<file path="src/rtl/button_conditioner.sv">
// Four-button input conditioner for the snake game top.
// Each raw button is synchronised with two flops and then debounced by a
// saturating counter. The stable levels can be priority-arbitrated to one-hot.
// A single-cycle strobe is generated on each rising edge of an output level.
module button_conditioner #(
  parameter int DEB_COUNT = 250000,
  parameter int CNT_W     = 18,
  parameter bit ONE_HOT   = 1'b1
) (
  input  logic clk,
  input  logic reset_n,
  input  logic btn_up_i,
  input  logic btn_down_i,
  input  logic btn_left_i,
  input  logic btn_right_i,
  output logic up,
  output logic down,
  output logic left,
  output logic right,
  output logic up_pulse,
  output logic down_pulse,
  output logic left_pulse,
  output logic right_pulse,
  output logic any_press
);

  // Terminal count: once a differing sample has persisted this long, it is accepted.
  localparam logic [CNT_W-1:0] CNT_MAX = CNT_W'(DEB_COUNT - 1);

  // Bit order everywhere: [0]=up, [1]=down, [2]=left, [3]=right
  logic [3:0]       w_raw;
  logic [3:0]       r_sync1;
  logic [3:0]       r_sync2;
  logic [3:0]       r_st;
  logic [CNT_W-1:0] r_cnt [4];
  logic [3:0]       w_lvl;
  logic [3:0]       r_lvl_d;
  logic [3:0]       w_pulse;

  assign w_raw = {btn_right_i, btn_left_i, btn_down_i, btn_up_i};

  // Two-flop synchroniser bringing the asynchronous buttons into the clk domain
  always_ff @(posedge clk or negedge reset_n) begin
    if (!reset_n) begin
      r_sync1 <= 4'b0000;
      r_sync2 <= 4'b0000;
    end else begin
      r_sync1 <= w_raw;
      r_sync2 <= r_sync1;
    end
  end

  // Per-button debouncer: any sample equal to the stable state restarts the count
  always_ff @(posedge clk or negedge reset_n) begin
    if (!reset_n) begin
      r_st <= 4'b0000;
      for (int i = 0; i < 4; i++) begin
        r_cnt[i] <= '0;
      end
    end else begin
      for (int i = 0; i < 4; i++) begin
        if (r_sync2[i] == r_st[i]) begin
          r_cnt[i] <= '0;
        end else if (r_cnt[i] == CNT_MAX) begin
          r_st[i]  <= r_sync2[i];
          r_cnt[i] <= '0;
        end else begin
          r_cnt[i] <= r_cnt[i] + CNT_W'(1);
        end
      end
    end
  end

  // Optional priority mask up>down>left>right applied directly to the stable state
  always_comb begin
    w_lvl = r_st;
    if (!ONE_HOT) begin
      w_lvl = r_st;
    end else if (r_st[0]) begin
      w_lvl = 4'b0001;
    end else if (r_st[1]) begin
      w_lvl = 4'b0010;
    end else if (r_st[2]) begin
      w_lvl = 4'b0100;
    end else if (r_st[3]) begin
      w_lvl = 4'b1000;
    end else begin
      w_lvl = 4'b0000;
    end
  end

  // Previous-cycle copy of the output levels for rising-edge detection
  always_ff @(posedge clk or negedge reset_n) begin
    if (!reset_n) begin
      r_lvl_d <= 4'b0000;
    end else begin
      r_lvl_d <= w_lvl;
    end
  end

  // Pulses fire in the first cycle a level reads 1, including when the arbiter
  // hands the level to a lower-priority button that was already held.
  assign w_pulse = w_lvl & ~r_lvl_d;

  assign up          = w_lvl[0];
  assign down        = w_lvl[1];
  assign left        = w_lvl[2];
  assign right       = w_lvl[3];
  assign up_pulse    = w_pulse[0];
  assign down_pulse  = w_pulse[1];
  assign left_pulse  = w_pulse[2];
  assign right_pulse = w_pulse[3];
  assign any_press   = |w_pulse;

endmodule

</file>
<file path="config.mk">
export PLATFORM = ihp-sg13g2
export DESIGN_NAME = button_conditioner
export DESIGN_NICKNAME = d
export VERILOG_FILES = /design/src/rtl/button_conditioner.sv
export SDC_FILE = /design/constraint.sdc
export NUM_CORES = 1
export LEC_CHECK = 0
export BUFFER_PORTS_ARGS = -buffer_cell sg13g2_buf_4
export CAP_MARGIN = 20
export CORE_ASPECT_RATIO = 0.8
export CORE_MARGIN = 20
export CORE_UTILIZATION = 35
export CTS_CLUSTER_DIAMETER = 80
export DETAILED_ROUTE_END_ITERATION = 7
export SLEW_MARGIN = 20
export SYNTH_ARGS = -nofsm -noshare
export SYNTH_HDL_FRONTEND = slang
export SYNTH_SLANG_ARGS = --single-unit
</file>
<file path="constraint.sdc">
create_clock -name clk -period 1.19 [get_ports clk]
set_input_delay 0.119 -clock clk [delete_from_list [all_inputs] [get_ports clk]]
set_output_delay 0.119 -clock clk [all_outputs]
set_load 0.005 [all_outputs]
</file>
-- Yosys cells after proc, flatten, opt, wreduce, memory -nomap -nowiden
Index checks and enable logic that the tools add are counted.
- flip-flop bits (word level): 88
- output and inout bits: 9
- input bits: 6
- word-level logic and storage cells: 46
- bitwise operators: 6
- equal/unequal tests: 8
- add/sub/neg operators: 4
- multiplexer cells: 12
- reductions and logical operators: 5
- operator list (cell ; count):
    $mux 18 ; 8
    $add 18x1->18 const B ; 4
    $eq 18x18->1 const B ; 4
    $mux 4 ; 4
    $reduce_and 2->1 ; 4
    $and 4x4->4 ; 1
    $eq 1x1->1 ; 4
    $not 1->1 ; 4
    $not 4->4 ; 1
    $reduce_or 4->1 ; 1

-- Logic depth before layout (Yosys ltp)
Gate-level depths: netlist of run 1.
- depth after elaboration: 6
- depth in mapped cells: 5
- gate-level depth less buffers: 4

-- Worst setup path after synthesis of run 1
Ideal clock, no wire load.
- path type: flip-flop to flip-flop
- start point: reg r_cnt[19] in the netlist's numbering
- end point: reg r_cnt[35] in the netlist's numbering
- data required time: 1050 ps
- library setup time: 140 ps
- setup slack: 64 ps
- stages on the path, launching flop included: 6
- data arrival time: 986 ps
- clock period less this slack: 1126 ps
- path buffers: 1
- cell sequence: dfrbpq_1 -> nand4_1 -> buf_2 -> nor4_2 -> mux2_1 -> nor4_1
- cells in the longest elaborated chain, start to end: 3
- elaborated cells between the ends (all ways): 4
- classes of those cells: add/sub: 1; eq/ne: 1; mux: 2
- ends and longest elaborated chain (element ; line ; RTL):
    start: declaration ; 35 ; logic [CNT_W-1:0] r_cnt [4];
    start signal: indexed assignment ; 68 ; r_cnt[i] <= r_cnt[i] + CNT_W'(1);
    $add 18x1->18 / $eq 18x18->1 (equally long branches) ; 68, 64 ;
    $mux 18 (*) ; 64 ; end else if (r_cnt[i] == CNT_MAX) begin
    $mux 18 (*) ; 62 ; if (r_sync2[i] == r_st[i]) begin
Mark *: on every way between the ends. The rest lies on a longest branch, timed or not.
A chain may end at the register's enable or synchronous reset.

-- Final worst setup path of run 1
- start point: reg r_st[0]
- end point: out any_press
- cells in the longest elaborated chain, start to end: 3
- ends and longest elaborated chain (element ; line ; RTL):
    start: declaration ; 34 ; logic [3:0] r_st;
    start signal: indexed assignment ; 65 ; r_st[i] <= r_sync2[i];
    $mux 4 ; 79 ; end else if (r_st[0]) begin
    $and 4x4->4 ; 103 ; assign w_pulse = w_lvl & ~r_lvl_d;
    $reduce_or 4->1 ; 113 ; assign any_press = |w_pulse;
    end: declaration ; 24 ; output logic any_press
Every way passes these cells.

==> results of run 1 <==
-- worst max path at each step --
stage | cells past startpoint | from | endpoint | slack [ns]
CTS | 5 | r_st[3]$_DFFE_PN0P_ | any_press | 0.002
detailed placement | 5 | r_cnt[38]$_DFF_PN0_ | r_cnt[53]$_DFF_PN0_ | 0.02
floorplan | 5 | r_cnt[19]$_DFF_PN0_ | r_cnt[35]$_DFF_PN0_ | 0.06
global placement | 5 | r_cnt[19]$_DFF_PN0_ | r_cnt[33]$_DFF_PN0_ | 0.08
global route | 5 | r_st[2]$_DFFE_PN0P_ | any_press | -0.003
finish | 4 | r_st[0]$_DFFE_PN0P_ | any_press | 0.07
-- flip-flops by register name, summed over array words and instances (netlist names) --
register and count:
r_lvl_d 4, r_sync2 4, r_cnt 72, r_sync1 4, r_st 4
-- kinds of logic (layout without fill, tap and decap cells) --
family                 after synthesis  count (layout)  share of synthesized area
flip-flops                          88              88                      0.564
multiplexers                         8               8                     0.0190
AO/OA/AOI/OAI                       19              19                     0.0244
buffers and inverters               35             131                     0.0292
AND/OR/NAND/NOR                    206             206                      0.253
XOR/XNOR                            58              58                      0.110
-- power by group through the flow --
| stage | logic, uW | clock network [uW] | registers, uW |
|---|---|---|---|
| after detailed placement | 133 | 0 | 4100 |
| after floorplan | 45.1 | 0 | 4100 |
| after global routing | 157 | 3120 | 4070 |
| after global placement | 130 | 0 | 4100 |
| final | 139 | 2960 | 4070 |
| after CTS | 142 | 3000 | 4070 |
-- area by class of cell --
type	count	area, um2	share of cell area
clock buffer	17	749	0.0819
clock inverter	8	43.5	0.00476
inverter	25	138	0.0151
multi-input combinational	291	3140	0.343
sequential	88	4320	0.472
timing repair buffer	81	762	0.0833
-- critical path, cell delays in order (launching register included) --
cell and delay (ns):
dfrbpq_2 0.23, nor4_2 0.16, nor2b_2 0.14, or4_1 0.08
buf_4 0.09
-- metal layers --
layer	GRT usage	wire, um	share of wire
Metal4	0	94	0.0083
Metal2	0.105	5980	0.53
Metal3	0.0783	5220	0.46
Metal5	0	0	0
-- layout by cell type (no fill, tap or decap) --
cell | Yosys | routed
dfrbpq_1 | 88 | 84
nor2_1 | 68 | 68
buf_1 | 5 | 49
xnor2_1 | 44 | 44
inv_1 | 25 | 32
nand3_1 | 24 | 24
nand4_1 | 21 | 21
nor3_1 | 21 | 20
nor4_1 | 19 | 18
nand2_1 | 18 | 18
buf_16 | 0 | 16
buf_4 | 1 | 16
xor2_1 | 14 | 14
buf_2 | 4 | 12
nor4_2 | 7 | 8
mux2_1 | 8 | 8
a21oi_1 | 8 | 8
o21ai_1 | 7 | 7
nor2b_1 | 9 | 6
and3_1 | 5 | 5
and2_1 | 4 | 4
a21o_1 | 4 | 4
dlygate4sd3_1 | 0 | 4
dfrbpq_2 | 0 | 4
and4_1 | 3 | 3
nor2b_2 | 0 | 3
nor3_2 | 1 | 2
or4_1 | 2 | 2
nand3b_1 | 2 | 2
or2_1 | 1 | 1
or3_1 | 1 | 1
inv_2 | 0 | 1
buf_8 | 0 | 1
-- per-stage QoR --
step                setup TNS [ns]  total power (uW)   util
floorplan                        0              4150      -
global placement                 0              4230  0.386
detailed placement               0              4240  0.386
CTS                              0              7210  0.428
global route              -0.00358              7350  0.433
finish                           0              7160  0.433
-- what timing repair did --
item | in CTS | in global routing
endpoints found under the hold margin | 4 | 0
setup endpoints to repair | 2 | 23
pin swaps | 1 | 8
setup buffers | 1 | 11
hold buffers | 4 | 0
resized for setup | 6 | 5
==> impl_metrics.yaml, run 1 <==
pwr:
  seqPwrFrac: 0.568
  p_per_area_nw_per_um2: 783
  p_int_uw: 6130
  p_comb_frac: 0.019
  power.leakage_uw: 0.801
  netSwitchingPower_uw: 1030
  irDropWorstVdd_mv: 14.9
  switching_share: 0.144
  power_frac_clock: 0.413
outcome:
  failed_checks: "max-fanout violations"
  status: "finished with violations"
yosys:
  yosysWarnings: 1
  yosysTopAreaCellShare: 0.564
  syn_area_um2: 7650
  ys.flop_type: "dfrbpq_1"
  synth_cell_types: 27
  ys_ff_latch: 88
  post-synth-top-area-cell: "dfrbpq_1"
  synth_cells: 414
  synth_fp_nets: 420
  syn-mean-instance-area_um2: 18.5
  ys_seq_area_frac: 0.564
  ys_top_cells_by_area: "dfrbpq_1 56%, xnor2_1 8.4%, nor2_1 6.5%"
  yosysMostFrequentCell: "dfrbpq_1"
  synthTopCellsByCount: "88 x dfrbpq_1, 68 x nor2_1, 44 x xnor2_1"
clocking:
  cts_buffers: 17
  cts_max_level: 4
  cts_root_buf: "buf_8"
  clk_latency_ns: 0.29
  clock_path_buffers: 2
  cts.sinks: 88
  path_clk_slew_ns: 0.03
  cts_tree: "done"
floorplanning:
  die_area_um2: 35300
  n_tap_cell: 0
  core_area_um2: 21200
  initial_core_util: 0.361
  die_y_um: 172
  io_pins: 15
  dieWidth_um: 205
  num_rows: 34
setup_path:
  worstPathArrival_ns: 1.00
  reg2reg_to: "r_cnt[33]$_DFF_PN0_"
  end_kind: "output port"
  r2r_cells: 5
  worst-setup-path-type: "flip-flop to output port"
  reg2reg_setup_slack_ns: 0.08
  required_ns: 1.07
  path_max_fanout: 8
  cp-start-kind: "flip-flop"
  reg2reg_from: "r_cnt[20]$_DFF_PN0_"
timing:
  finalSetupViolCount: 0
  min_period_over_period: 0.937
  hold_viol_final: 0
  skew_ns: 0.00415
  post-route-min-period_ns: 1.12
  relSlewSlack: 0.869
  slew_viol_final: 0
  drv_fanout: 1
  fin_hold_ws_ns: 0.0403
  tightest_slew_ns: 0.329
  worst_slack_ns: 0.0748
  fmax_mhz: 897
layout:
  antenna_cells: 0
  fin_area_um2: 9150
  fill_cells: 1253
  fin_cells: 510
  syn_to_final_growth_pct: 19.7
  drive_above_1_share: 0.124
  layout.nets: 510
routing:
  wl_per_cell_um: 22.1
  routed_wl_um: 11300
  vias_per_cell: 6.11
  drt_iter0_markers: 119
  drc: 0
  first_pass_iters: 4
  antenna_left: 0
  route.vias.total: 3118
global_route:
  grt_usage: 0.0451
  antenna_found_initial: 0
  grt_pass1_vias: 3341
  grt_pass1_wl_um: 19000
  grt_max_degree: 17
  grt-ovfl-total: 0
place:
  dpl.hpwl_um: 8400
  pre_cts_ws_ns: 0.0201
  placed_cells: 469
  place.gp.congestion: 0.468
  placed_area_um2: 8160
  port_buffers: 14
run:
  timing.max_cap.violations: 0
hold_path:
  hp-class: "input pin to asynchronous set/reset pin"
Power figures use the tool's default switching activity.
==> inputs of run 2 (changes only) <==
==> constraint.sdc (replaced) <==
create_clock -name clk -period 1.2 [get_ports clk]
set_input_delay 0.12 -clock clk [delete_from_list [all_inputs] [get_ports clk]]
set_output_delay 0.12 -clock clk [all_outputs]
set_load 0.005 [all_outputs]
==> run 2 against run 1 <==
Against the previous run:
- the run still ends with max-fanout violations unresolved
- largest cell class unchanged
- flip-flop and latch count did not move
- total power fell by 0.88%
- highest routed layer unchanged
- first-iteration DRC count fell by 3.4%
- wire length fell by 0.86%
- register-to-register slack barely moved
- sequential power barely moved
- cell count fell by 1.8%
- via count fell by 0.38%
- global-route usage fell by 0.11 points
==> impl_metrics.yaml, run 2 (synthesized netlist as in run 1, its figures left out) <==
outcome:
  status: "finished with violations"
  failed_checks: "max-fanout violations"
setup_path:
  required_ns: 1.08
  worstPathArrival_ns: 1.02
  reg2reg_setup_slack_ns: 0.07
  reg2reg_to: "r_cnt[52]$_DFF_PN0_"
  cp-start-kind: "flip-flop"
  worst-setup-path-type: "flip-flop to output port"
  path_max_fanout: 3
  r2r_cells: 6
  end_kind: "output port"
  reg2reg_from: "r_cnt[37]$_DFF_PN0_"
timing:
  fin_hold_ws_ns: 0.149
  post-route-min-period_ns: 1.14
  slew_viol_final: 0
  tns_ns: 0
  worst_slack_ns: 0.0557
  finalSetupViolCount: 0
  hold_viol_final: 0
  fmax_mhz: 874
  tightest_slew_ns: 0.327
  relSlewSlack: 0.869
  min_period_over_period: 0.954
  rsz0062_at_grt: "yes"
  drv_fanout: 1
  skew_ns: 0.00403
routing:
  drt-metal2-wl_um: 5970
  vias_per_cell: 6.20
  route.vias.total: 3106
  drc: 0
  first_pass_iters: 4
  wl_per_cell_um: 22.3
  highest_layer: "Metal4"
  routed_wl_um: 11200
  antenna_left: 0
  drt_iter0_markers: 115
  wl_metal4_um: 116
  wl_metal3_um: 5110
pwr:
  power.leakage_uw: 0.807
  netSwitchingPower_uw: 1020
  power_frac_clock: 0.413
  irDropWorstVdd_mv: 9.87
  p_comb_frac: 0.019
  p_int_uw: 6070
  seqPwrFrac: 0.568
  fin_total_pwr_uw: 7100
  switching_share: 0.144
  p_per_area_nw_per_um2: 778
place:
  placed_area_um2: 8140
  place.gp.congestion: 0.467
  port_buffers: 14
  pre_cts_ws_ns: 0.0513
  dpl.hpwl_um: 8080
clocking:
  cts_max_level: 4
  cts_buffers: 17
  cts_tree: "done"
  clock_path_buffers: 2
  cts_root_buf: "buf_8"
  clk_latency_ns: 0.29
  path_clk_slew_ns: 0.03
  cts.sinks: 88
floorplanning:
  dieWidth_um: 205
  die_y_um: 172
  initial_core_util: 0.361
  core_area_um2: 21200
  io_pins: 15
  die_area_um2: 35300
  n_tap_cell: 0
  num_rows: 34
run:
  timing.max_cap.violations: 0
layout:
  drive_above_1_share: 0.126
  seqCellArea_um2: 4320
  final_common_cell: "dfrbpq_1"
  layout.nets: 501
  syn_to_final_growth_pct: 19.3
  fin_area_um2: 9120
  layout_common_cells: "84 x dfrbpq_1, 67 x nor2_1, 44 x xnor2_1, 44 x buf_1, 32 x inv_1"
  fill_cells: 1228
  top_register: "r_cnt"
  antenna_cells: 0
  largest_reg_flops: 72
  multi_input_area_um2: 3180
global_route:
  grt-ovfl-total: 0
  antenna_found_initial: 0
  grt_max_degree: 17
  grt_usage: 0.0441
  grt_pass1_vias: 3179
  grt_pass1_wl_um: 18400
hold_path:
  hp-class: "input pin to asynchronous set/reset pin"
-- run 2: how the worst max path moves through the flow --
stage,startpoint,to,cells after the start
after floorplan,r_cnt[19]$_DFF_PN0_,r_cnt[35]$_DFF_PN0_,5
after global placement,r_cnt[18]$_DFF_PN0_,r_cnt[35]$_DFF_PN0_,5
after detailed placement,r_cnt[18]$_DFF_PN0_,r_cnt[34]$_DFF_PN0_,6
after CTS,r_st[3]$_DFFE_PN0P_,any_press,5
after global routing,r_st[3]$_DFFE_PN0P_,any_press,5
final,r_st[3]$_DFFE_PN0P_,any_press,5
-- run 2: worst max-delay path: stages (launching register included) --
cell,delay [ns]
dfrbpq_2,0.20
inv_2,0.04
nor4_2,0.17
nor2b_2,0.15
or4_1,0.09
buf_4,0.09
-- run 2: power by group through the flow --
| stage | clock network, uW | logic, uW | registers, uW |
|---|---|---|---|
| floorplan | 0 | 44.7 | 4070 |
| global placement | 0 | 124 | 4070 |
| detailed placement | 0 | 125 | 4070 |
| CTS | 2980 | 135 | 4030 |
| global route | 3090 | 149 | 4040 |
| finish | 2930 | 133 | 4040 |
-- run 2: area by class of cell --
cell class / count / area share
multi-input combinational: 291 / 0.348
clock inverter: 8 / 0.00477
timing repair buffer: 72 / 0.0766
clock buffer: 17 / 0.0821
inverter: 25 / 0.0151
sequential: 88 / 0.473
-- run 2: what timing repair did --
item,4_1_cts,5_1_grt
endpoints found under the setup margin,2,14
pin swaps,1,5
resized for setup,5,11
endpoints found under the hold margin,4,0
hold buffers,4,0
setup buffers,1,3
gates cloned,0,0
-- run 2: routing by layer --
| layer | track usage | vias to the layer above |
|---|---|---|
| Metal1 | - | 1665 |
| Metal2 | 0.108 | 1401 |
| Metal3 | 0.0728 | 40 |
| Metal4 | 0 | 0 |
| Metal5 | 0 | - |
-- run 2: per-stage QoR --
stage	utilization	instances
after floorplan	-	414
after global placement	0.385	468
after detailed placement	0.385	468
after CTS	0.427	498
after global routing	0.431	501
final	0.431	501
